[src/rtl/alu_sequencer.sv]
// Command sequencer that drives an external ALU from a 4-entry register bank, one command at a time.
// Optional conditional execution against the stored flags is enabled by defining ALU_SEQ_COND_EXEC_EN.
module alu_sequencer #(
  parameter int DATA_W = 16
) (
  input  logic              Clock,
  input  logic              Reset,
  input  logic              CmdValid,
  output logic              CmdReady,
  input  logic [4:0]        CmdFunSel,
  input  logic [1:0]        CmdDst,
  input  logic [1:0]        CmdSrcA,
  input  logic [1:0]        CmdSrcB,
  input  logic [1:0]        CmdCond,
  input  logic              RegWrEn,
  input  logic [1:0]        RegWrAddr,
  input  logic [DATA_W-1:0] RegWrData,
  output logic [DATA_W-1:0] AluA,
  output logic [DATA_W-1:0] AluB,
  output logic [4:0]        AluFunSel,
  output logic              AluWF,
  input  logic [DATA_W-1:0] AluOut,
  input  logic [3:0]        AluFlags,
  output logic              RspValid,
  input  logic              RspReady,
  output logic [DATA_W-1:0] RspData,
  output logic [3:0]        RspFlags,
  output logic              RspSkipped
);

  typedef enum logic [1:0] {IDLE, DRIVE, CAPTURE, RESP} state_t;

  state_t            state;
  logic [DATA_W-1:0] regs [4];
  logic [3:0]        sf;
  logic [DATA_W-1:0] result;
  logic [1:0]        dst_q;

  logic              accept;
  logic              cond_pass;
  logic [DATA_W-1:0] op_a, op_b, dst_val;

  assign accept = (state == IDLE) && CmdReady && CmdValid;

  // A direct load in the accept cycle is forwarded so the command sees the new value.
  always_comb begin
    op_a    = regs[CmdSrcA];
    op_b    = regs[CmdSrcB];
    dst_val = regs[CmdDst];
    if (RegWrEn && (RegWrAddr == CmdSrcA)) op_a    = RegWrData;
    if (RegWrEn && (RegWrAddr == CmdSrcB)) op_b    = RegWrData;
    if (RegWrEn && (RegWrAddr == CmdDst))  dst_val = RegWrData;
  end

`ifdef ALU_SEQ_COND_EXEC_EN
  // Flag layout: bit 3 Z, bit 2 C, bit 1 N.
  always_comb begin
    cond_pass = 1'b1;
    case (CmdCond)
      2'b01:   cond_pass = sf[3];
      2'b10:   cond_pass = sf[2];
      2'b11:   cond_pass = sf[1];
      default: cond_pass = 1'b1;
    endcase
  end
`else
  logic unused_cond;
  assign unused_cond = ^CmdCond;
  assign cond_pass   = 1'b1;
`endif

  always_ff @(posedge Clock or negedge Reset) begin
    if (!Reset) begin
      state      <= IDLE;
      for (int i = 0; i < 4; i++) regs[i] <= '0;
      sf         <= 4'b0000;
      result     <= '0;
      dst_q      <= 2'b00;
      CmdReady   <= 1'b0;
      AluA       <= '0;
      AluB       <= '0;
      AluFunSel  <= 5'b00000;
      AluWF      <= 1'b0;
      RspValid   <= 1'b0;
      RspData    <= '0;
      RspFlags   <= 4'b0000;
      RspSkipped <= 1'b0;
    end else begin
      case (state)
        IDLE: begin
          CmdReady <= 1'b1;
          if (RegWrEn) regs[RegWrAddr] <= RegWrData;
          if (accept) begin
            CmdReady <= 1'b0;
            dst_q    <= CmdDst;
            if (cond_pass) begin
              AluA      <= op_a;
              AluB      <= op_b;
              AluFunSel <= CmdFunSel;
              AluWF     <= 1'b1;
              state     <= DRIVE;
            end else begin
              RspValid   <= 1'b1;
              RspData    <= dst_val;
              RspFlags   <= sf;
              RspSkipped <= 1'b1;
              state      <= RESP;
            end
          end
        end
        // ALU result is combinational on AluOut; flags land in the ALU's own register at this edge.
        DRIVE: begin
          result <= AluOut;
          AluWF  <= 1'b0;
          state  <= CAPTURE;
        end
        CAPTURE: begin
          sf           <= AluFlags;
          regs[dst_q]  <= result;
          RspValid     <= 1'b1;
          RspData      <= result;
          RspFlags     <= AluFlags;
          RspSkipped   <= 1'b0;
          state        <= RESP;
        end
        RESP: begin
          if (RspReady) begin
            RspValid <= 1'b0;
            CmdReady <= 1'b1;
            state    <= IDLE;
          end
        end
        default: state <= IDLE;
      endcase
    end
  end

endmodule
[config.mk]
export PLATFORM = asap7
export DESIGN_NAME = alu_sequencer
export DESIGN_NICKNAME = d
export VERILOG_FILES = /design/src/rtl/alu_sequencer.sv
export SDC_FILE = /design/constraint.sdc
export NUM_CORES = 1
export LEC_CHECK = 0
export BUFFER_PORTS_ARGS = -buffer_cell BUFx2_ASAP7_75t_R
export CORE_UTILIZATION = 30
export CORNER = BC
export CTS_CLUSTER_SIZE = 20
export DETAILED_ROUTE_END_ITERATION = 8
export PLACE_DENSITY_LB_ADDON = 0.1
export SLEW_MARGIN = 20
export SYNTH_ARGS = -nofsm -noshare
export SYNTH_HDL_FRONTEND = slang
export SYNTH_SLANG_ARGS = --single-unit
export TNS_END_PERCENT = 50
[constraint.sdc]
# times in ps, capacitances in fF
create_clock -name Clock -period 200 [get_ports Clock]
set_clock_uncertainty 20 [all_clocks]
set_input_delay 30 -clock Clock [delete_from_list [all_inputs] [get_ports Clock]]
set_output_delay 30 -clock Clock [all_outputs]
set_load 10 [all_outputs]
Word level (Yosys, flattened, before mapping)
Cells that the tools add are included.

Word-level logic and storage cells: 76. Input port bits: 56. Flip-flop bits (word level): 144.

$lt $le $gt $ge: 6. Bitwise gates (word level): 4. Equal/unequal tests: 8. Muxes and demuxes: 26. Reductions and logical operators: 17.

Operators by type and width (count): 64-bit bitwise mux (2); 16-bit 2-to-1 mux (8); 64-bit one-hot mux with 2 select lines (1); 16-bit binary-select mux with 2-bit select (2); 16-bit demux with 2-bit select (2); 64-bit 2-to-1 mux (1); 3-bit >= comparator (second input constant) (4); 2-bit inverter with 3-bit output (4); 2-bit AND reduction (6); 2-bit one-hot mux with 4 select lines (1); 2-bit nonzero test (4); 1-bit logical AND (6); 3-bit by 1-bit < comparator with 1-bit output (second input constant) (2); 2-bit != test (second input constant) (3); 1-bit one-hot mux with 2 select lines (3); 2-bit equality test (2); 2-bit equality test (second input constant) (2); 1-bit 2-to-1 mux (4); 2-bit 2-to-1 mux (2); 2-bit by 1-bit equality test with 1-bit output (second input constant) (1); 2-bit zero test (1).

Longest topological paths before layout
Gate-level depths: netlist of the first run.

Word-level depth: 8. Mapped depth: 7. Depth with buffers taken out: 4.

Least setup slack after synthesis of the first run
No wires, ideal clock.

Path kind: reg2reg. Start point: register state[0]. End point: register regs[20] in the netlist's numbering. Stages on the path, launching flop included: 7. Path buffers: 2. Library setup time: 15.5 ps. Arrival: 179.4 ps. Setup slack: -14.9 ps. Data required time: 164.5 ps. Cells stage by stage: DFFASRHQNx1 INVx1 OA211x2 BUFx2 BUFx2 NAND2x1 AOI22x1.

Cells in the longest elaborated chain, start to end: 3. Elaborated cells between the ends (all ways): 6. Classes of those cells: eq/ne: 2; mux: 1; reduce/logical: 3.

RTL lines: start, declared (line 33) `state_t state;`; start signal, assigned (line 74) `state <= IDLE;`; start signal, assigned (line 101) `state <= DRIVE;`; start signal, assigned (line 107) `state <= RESP;`; 2-bit equality test or 2-bit zero test (tied branches) (line 89) `case (state)`; 2-bit nonzero test (no source line) or 2-bit != test (tied branches); 2-bit AND reduction (no source line); end signal, assigned by index (line 92) `if (RegWrEn) regs[RegWrAddr] <= RegWrData;`; end signal, assigned by index (line 119) `regs[dst_q] <= result;`; end, declared (line 34) `logic [DATA_W-1:0] regs [4];`.

Parallel ways exist; a longest one is shown, timed or not. A chain may end at the register's enable or synchronous reset.

Final worst setup path of the first run
Start point: register CmdReady. End point: register AluA[10].

Cells in the longest elaborated chain, start to end: 3.

RTL lines: start, declared (line 9) `output logic CmdReady,`; start signal, assigned (line 79) `CmdReady <= 1'b0;`; start signal, assigned (line 91) `CmdReady <= 1'b1;`; start signal, assigned (line 94) `CmdReady <= 1'b0;`; 1-bit logical AND (2 in series) (line 43) `assign accept = (state == IDLE) && CmdReady && CmdValid;`; 2-bit AND reduction (no source line); end signal, assigned (line 97) `AluA <= op_a;`; end, declared (line 18) `output logic [DATA_W-1:0] AluA,`.

Every way passes these cells.

==> metrics.txt, run 1 <==
status finished with violations; failing checks negative setup slack; CTS tree built; GPL Wtd Cong 0.5502; # diodes 0; RSZ-0062 raised after global routing yes; Total Die Area 496.2 um2; Std-Cell Rows 74; final hold violation count 0; XOR/XNOR Fraction of Synth Area 0.5201%; core area 404.6 um2; dpl hpwl 2508 um; hold_ws 6.716 ps; Post-Synthesis Cells 898; Logic pwr share 50.7%; share of the synthesized area in the top cell type 44.26%; drt total wl 3259 um; Worst Tran Pin Value 74.66 ps; CTS Root Cell BUFx4; Adder-Cell Fraction of Synth Area 0%; Final Critical Period 211.5 ps; r2r startpoint CmdReady; synth top area cells DFFASRHQNx1 (44%), NAND2x1 (11%), OA211x2 (9.3%), AOI22x1 (7.1%), AO21x1 (5.4%); vias in the first global route 8,768; Layout Utilization 40.73%; first-pass GRT wire length 4994 um; Cell Pwr Density 42,110 nW/um2; synth cell count leaders NAND2x1 (159), DFFASRHQNx1 (144), INVx1 (118); Die Span Y 22.28 um; DRT Pass-1 Iters 5; Vias per Instance 6.510; P_int 4.034 mW; routed wl M4 195 um; initial drt markers 175; destination of the worst hold path dst_q[0]; R2R depth 6; Routed wire per std cell 2.177 um; total power draw 6.940 mW; pre-CTS setup slack -10.04 ps; number of CTS-inserted buffers 17; Cell variety after synth 26; share of layout cells above drive strength 1 41.44%; drt drc 0; CP Class register to register; gr usage total 7.978%; max-cap check violation count 0; synthesized area 123.3 um2; Clock Sinks 144; Clock Path Buffers 2; Min-Delay Startpoint CmdDst[0]; final setup violation count 55; CP max FO 12; synth warn 1; total grt overflow 0; async set-reset flop share out of synthesis 100.0%; Hold Path Class input port to register; Worst R2R End AluA[10]; fin crit share 105.8%; I/O Buffers 113; Sw Share 41.87%; post-route cell area 164.8 um2; Top Metal Used M5; M3 wire len 1464 um; final worst setup slack -11.52 ps; Critical Path AT 249 ps; area grow syn2layout 33.61%; Top-Level Pins 117; Switch Pwr 2.906 mW; post-synth top area cell DFFASRHQNx1; Compound-Gate Fraction of Synth Area 25.58%; Clock power frac 14.7%; htree depth 4; Clock Pin Slew Worst Setup and Hold Paths 12 ps; via count 9,745; Initial Utilization 30.49%; DP Area 144.5 um2; Crit. End Element register; remaining antenna violation count 0; M2 wire length 1532 um; Top FF cell, synth DFFASRHQNx1; Worst Setup Start Kind register; register area share after synthesis 44.26%; Worst Hold Depth 6; largest family of logic cells by synthesized area compound AO/OA/AOI/OAI gates; fmax 4728 MHz; largest net degree at the start of global routing 32; Syn Area/Cell 0.1374 um2; Final nets 1,396; Peak supply drop 9.416 mV; simple-gate share of the synthesized area 19.89%; Pleak 94.39 nW; CP required 237 ps; reg-to-reg setup timing slack -12 ps; relative slew slack 76.67%; Yosys reg bits 144; die width 22.28 um; clock latency on the worst-skew pair 64 ps; fin. max-slew vios 0; Reg power frac 34.6%; most frequent cell after synthesis NAND2x1
==> placed cells by master, fill, tap and decap left out <==
master | synthesis | routed
NAND2x1 | 159 | 159
BUFx12f | 0 | 8
OR3x2 | 2 | 2
BUFx8 | 0 | 5
OR3x1 | 35 | 35
TIELOx1 | 1 | 1
OA211x2 | 98 | 98
AO32x1 | 8 | 8
AOI21x1 | 1 | 1
INVx2 | 0 | 1
BUFx3 | 12 | 33
NOR3x2 | 2 | 2
OR4x1 | 32 | 32
TIEHIx1 | 1 | 144
AND4x1 | 2 | 2
AND2x2 | 13 | 9
BUFx4f | 1 | 7
AOI22x1 | 60 | 60
AND3x4 | 0 | 5
XOR2x2 | 4 | 4
INVx1 | 118 | 116
OA21x2 | 36 | 36
DFFASRHQNx1 | 144 | 144
NOR2x2 | 4 | 5
BUFx2 | 65 | 278
BUFx6f | 6 | 44
AND3x1 | 10 | 6
BUFx10 | 0 | 16
INVx5 | 0 | 1
BUFx4 | 0 | 1
NOR2x1 | 7 | 6
AO21x1 | 76 | 76
AND2x4 | 0 | 4
==> registers in the layout (all words and copies together), names as in the netlist <==
register and flops:
AluA 16, AluB 16, AluFunSel 5, AluWF 1
CmdReady 1, RspData 16, RspFlags 4, RspValid 1
dst_q 2, regs 64, result 16, state 2
==> worst max-delay path by stage <==
stage                    end  slack, ps      from  depth (start not counted)
floorplan           regs[37]         -6  state[0]                          6
global placement    regs[25]        -10  state[0]                          7
detailed placement  regs[25]        -10  state[0]                          7
CTS                  AluA[6]         -8  CmdReady                          6
global route         AluA[9]        -16  CmdReady                          6
finish              AluA[10]        -12  CmdReady                          6
==> through the flow <==
stage                     cells  TNS, ps
after floorplan            1041   -267.2
after global placement     1294   -224.2
after detailed placement   1294   -253.8
after CTS                  1491   -160.1
final                      1497   -257.6
after global routing       1497   -584.0
==> per-layer routing <==
metal | global-route usage, % | vias to the layer above
M7 | 0 | -
M2 | 21.04 | 5489
M6 | 0 | 0
M1 | - | 3805
M5 | 1.938 | 0
M4 | 1.967 | 56
M3 | 14.28 | 395
==> what timing repair did <==
| item | 4_1_cts | 5_1_grt |
|---|---|---|
| resized for setup | 29 | 29 |
| pin swaps | 2 | 18 |
| setup endpoints to repair | 101 | 103 |
| setup buffers | 3 | 2 |
| endpoints found under the hold margin | 272 | 0 |
| hold buffers | 164 | 0 |
| cloned | 2 | 4 |
==> power by group through the flow <==
stage	logic, mW	registers (mW)	clock network, mW
CTS	3.47	2.40	1.04
floorplan	2.65	2.32	0
global route	3.68	2.44	1.08
detailed placement	3.28	2.43	0
finish	3.52	2.40	1.02
global placement	3.27	2.42	0
==> worst max-delay path: stages, from the launching register on <==
cell         delay, ps
DFFASRHQNx1         43
BUFx3               18
OR3x1               21
BUFx6f              16
BUFx12f             22
OR4x1               27
OA211x2             26
==> logic make-up (layout without fill, tap and decap cells) <==
family | count (synthesis) | count (layout)
flip-flops | 144 | 144
buffers and inverters | 202 | 510
XOR/XNOR | 4 | 4
other | 2 | 145
AND/OR/NAND/NOR | 267 | 267
AO/OA/AOI/OAI | 279 | 279
==> area by class of cell <==
cell class	instances	area, um2
clock buffer	28	4.680
fill	2063	239.8
inverter	118	5.234
multi-input combinational	550	57.59
sequential	144	54.59
tap	148	4.316
tie	145	6.342
timing repair buffer	364	32.05
(Power assumes the default switching activity.)
==> run 2: changes to the inputs <==
--- a/config.mk
+++ b/config.mk
@@ -10,8 +10,8 @@
 export CORNER = BC
 export CTS_CLUSTER_SIZE = 20
 export DETAILED_ROUTE_END_ITERATION = 8
-export PLACE_DENSITY_LB_ADDON = 0.1
-export SLEW_MARGIN = 20
+export PLACE_DENSITY_LB_ADDON = 0.2
+export SLEW_MARGIN = 10
 export SYNTH_ARGS = -nofsm -noshare
 export SYNTH_HDL_FRONTEND = slang
 export SYNTH_SLANG_ARGS = --single-unit
==> metrics.txt, run 2 (synthesis gave the netlist of run 1 again) <==
CP Class register to register; Crit. End Element register; core area 404.6 um2; die width 22.28 um; htree depth 4; remaining antenna violation count 0; Clock Path Buffers 2; fmax 4800 MHz; DRT Pass-1 Iters 4; Min-Delay Startpoint CmdDst[0]; area grow syn2layout 33.66%; Logic pwr share 49.7%; # diodes 0; status finished with violations; Hold Path Class input port to register; Clock Sinks 144; share of layout cells above drive strength 1 41.81%; Worst Tran Pin Value 105.0 ps; CP max FO 17; total grt overflow 0; final setup violation count 79; Reg power frac 34.1%; Sw Share 42.01%; max FFs per register 64; Top Metal Used M5; Peak supply drop 9.528 mV; pre-CTS setup slack -11.02 ps; largest net degree at the start of global routing 42; Clock Pin Slew Worst Setup and Hold Paths 13 ps; Final nets 1,399; M3 wire len 1471 um; Finished Layout Cells 1,504; fin. max-slew vios 0; vias in the first global route 8,727; Initial Utilization 30.49%; CP max-delay cell DFFASRHQNx1; CP bufs+invs 1; Die Span Y 22.28 um; drt total wl 3161 um; RSZ-0062 raised after global routing yes; CTS tree built; final hold violation count 0; Biggest register regs; r2r startpoint state[1]; Clock power frac 16.3%; failing checks negative setup slack; storage element area 54.59 um2; fin crit share 104.2%; Final Critical Period 208.3 ps; Critical Path AT 245 ps; filler cell count 2,049; initial drt markers 258; hold_ws 6.065 ps; P_int 4.082 mW; I/O Buffers 113; Worst Setup Start Kind register; dpl cells 1,296; relative slew slack 67.20%; Total Die Area 496.2 um2; Final TNS setup -318.4 ps; Worst path max stage delay 50 ps; Std-Cell Rows 74; CP delay by family, top simple AND/OR/NAND/NOR gates; area of the multi-input gates 57.28 um2; Worst Setup SP state[1]; M2 wire length 1432 um; CTS Root Cell BUFx4; CP required 237 ps; Cell Chain, Critical Path NAND2x1 -> OR3x2 -> BUFx6f -> OR4x1 -> OA211x2; gr usage total 7.721%; routed wl M4 174 um; number of CTS-inserted buffers 17; via count 9,680; Top-Level Pins 117; Pleak 93.57 nW; Vias per Instance 6.436; first-pass GRT wire length 4822 um; drt drc 0; Routed wire per std cell 2.102 um; Cell Pwr Density 42,690 nW/um2; GPL Wtd Cong 0.5844; clock latency on the worst-skew pair 64 ps; final worst setup slack -8.330 ps; dpl hpwl 2410 um; commonest non-fill, non-tap cells in the layout BUFx2 (249), NAND2x1 (158), DFFASRHQNx1 (144), TIEHIx1 (144), INVx1 (116); Switch Pwr 2.957 mW; total power draw 7.039 mW; max-cap check violation count 0; most common cell after layout, fill and taps aside BUFx2
run 2: cell types whose count changed in the layout (fill, tap and decap cells not counted), sizes merged:
| cell | change |
|---|---|
| CKINVDC | +1 |
| INV | +8 |
| BUF | -2 |
run 2: final timing paths:
check,end,slack [ps],cells after the start
min,dst_q[0],6,6
min reg2reg,regs[57],19,1
max,AluA[11],-8,5
max in group asynchronous,AluA[11],86,6
min in group asynchronous,regs[13],9,6
max reg2reg,AluA[11],-8,5
run 2: worst reg2reg max path, stage delays in order (launching register included):
cell         delay, ps
DFFASRHQNx1         50
NAND2x1             11
OR3x2               35
BUFx6f              27
OR4x1               32
OA211x2             26
run 2: what timing repair did:
item                                    CTS  global route
hold buffers                            168             0
pin swaps                                 9            10
endpoints found under the setup margin  105           141
hold endpoints to repair                272             0
gates cloned                              3             2
gates resized for setup                  33            43
setup buffers                             2             1
run 2: layer usage:
metal / up-vias / global-route usage [%]
M5: 0 / 2.300
M7: - / 0
M1: 3815 / -
M2: 5409 / 19.26
M3: 384 / 14.46
M4: 72 / 1.844
M6: 0 / 0
run 2: power by group through the flow:
stage / clock (mW) / sequential (mW) / combinational (mW)
after detailed placement: 0 / 2.43 / 3.25
final: 1.15 / 2.40 / 3.50
after floorplan: 0 / 2.32 / 2.65
after CTS: 1.17 / 2.40 / 3.43
after global routing: 1.20 / 2.44 / 3.64
after global placement: 0 / 2.42 / 3.24
run 2: final cells by class:
class,instances,area share (%)
Sequential cell,144,33.11
Tie cell,145,3.847
Tap cell,148,2.618
Timing Repair Buffer,367,19.08
Multi-Input combinational cell,550,34.75
Inverter,118,3.184
Clock buffer,23,2.794
Clock inverter,9,0.6190
run 2: metrics by stage:
stage	utilization [%]	cell area [um2]
6_report	40.75	164.9
5_1_grt	40.75	164.9
4_1_cts	40.48	163.8
3_5_place_dp	35.68	144.4
3_3_place_gp	35.68	144.4
2_1_floorplan	-	130.0
==> run 3: changes to the inputs <==
--- a/config.mk
+++ b/config.mk
@@ -11,6 +11,7 @@
 export CTS_CLUSTER_SIZE = 20
 export DETAILED_ROUTE_END_ITERATION = 8
 export PLACE_DENSITY_LB_ADDON = 0.2
+export SKIP_CTS_REPAIR_TIMING = 1
 export SLEW_MARGIN = 10
 export SYNTH_ARGS = -nofsm -noshare
 export SYNTH_HDL_FRONTEND = slang
==> metrics.txt, run 3 (synthesis gave the netlist of run 1 again) <==
status finished with violations; failing checks negative setup slack; Biggest register regs; final worst setup slack -10.60 ps; CP max FO 33; Top Metal Used M5; filler cell count 2,058; Std-Cell Rows 74; Peak supply drop 9.457 mV; die width 22.28 um; max-cap check violation count 0; CP Class register to register; pre-CTS setup slack -11.02 ps; Clock Pin Slew Worst Setup and Hold Paths 15 ps; drt total wl 3170 um; remaining antenna violation count 0; total power draw 7.054 mW; Cell Pwr Density 42,680 nW/um2; area of the multi-input gates 57.39 um2; Top-Level Pins 117; fin. max-slew vios 0; number of CTS-inserted buffers 17; M2 wire length 1447 um; CTS tree built; dpl hpwl 2410 um; final hold violation count 0; I/O Buffers 113; Hold Path Class input port to async pin; fin crit share 105.3%; DRT Pass-1 Iters 3; Clock Sinks 144; dpl cells 1,296; Vias per Instance 6.438; vias in the first global route 7,879; Pleak 94.18 nW; Critical Path AT 249 ps; M3 wire len 1467 um; Final Critical Period 210.6 ps; Initial Utilization 30.49%; RSZ-0062 raised after global routing yes; CTS Root Cell BUFx4; fmax 4748 MHz; gr usage total 7.297%; total grt overflow 0; most common cell after layout, fill and taps aside BUFx2; commonest non-fill, non-tap cells in the layout BUFx2 (249), NAND2x1 (158), DFFASRHQNx1 (144), TIEHIx1 (144), INVx1 (116); first-pass GRT wire length 4535 um; final setup violation count 70; drt drc 0; GPL Wtd Cong 0.5844; htree depth 4; clock latency on the worst-skew pair 64 ps; Die Span Y 22.28 um; routed wl M4 168 um; Routed wire per std cell 2.108 um; Final nets 1,399; largest net degree at the start of global routing 42; # diodes 0; area grow syn2layout 33.98%; share of layout cells above drive strength 1 41.81%; Finished Layout Cells 1,504; CP required 238 ps; storage element area 54.59 um2; max FFs per register 64; Worst Setup Start Kind register; via count 9,682; post-route cell area 165.3 um2; Worst Tran Pin Value 78.04 ps; Total Die Area 496.2 um2; Clock Path Buffers 2; core area 404.6 um2; Crit. End Element register; initial drt markers 283; DP Area 144.4 um2; relative slew slack 75.61%
## run 3: cell count changes in the layout (fill, tap and decap cells not counted)
cell | previous run | this run
BUFx10 | 16 | 17
BUFx4f | 4 | 2
BUFx6f | 43 | 44
AND3x4 | 3 | 4
BUFx3 | 70 | 69
AND3x2 | 2 | 1
BUFx12f | 2 | 3
## run 3: final timing paths
path,start,end,slack [ps],depth (start not counted)
worst max-delay path,CmdReady,AluA[8],-11,5
worst min-delay path,Reset,regs[16],4,5
worst max register to register,CmdReady,AluA[8],-11,5
max in group asynchronous,Reset,RspData[11],84,6
worst min register to register,regs[57],regs[57],18,1
min in group Clock,CmdDst[0],dst_q[0],6,6
## run 3: report_power, final
part,switching [mW],total (mW),internal [mW]
logic,1.99,3.51,1.52
registers,0.498,2.40,1.90
clock network,0.473,1.15,0.674
## run 3: critical path, stage by stage, from the launching register on
cell         delay, ps
DFFASRHQNx1         46
BUFx3               17
OR3x2               32
BUFx12f             20
OR4x1               30
OA211x2             26
## run 3: final cells by class
class | instances | area share, %
clock inverter | 9 | 0.6176
clock buffer | 23 | 2.788
timing repair buffer | 367 | 19.21
tie | 145 | 3.838
sequential | 144 | 33.03
inverter | 118 | 3.176
multi-input combinational | 550 | 34.72
tap | 148 | 2.611
## run 3: metrics by stage
step                      util (%)  setup TNS (ps)  hold slack, ps
after detailed placement     35.68          -405.3           18.53
after global routing         40.85          -719.8           1.037
after global placement       35.68          -278.9           18.23
after CTS                    37.07          -890.6          -48.64
after floorplan                  -          -267.2          -6.904
final                        40.85          -274.4           3.952
## run 3: layer usage
metal  GRT usage [%]  vias to the layer above
M1                 -                     3815
M2             18.67                     5428
M3             13.04                      364
M4             1.944                       75
M5             2.292                        0
M6                 0                        0
M7                 0                        -
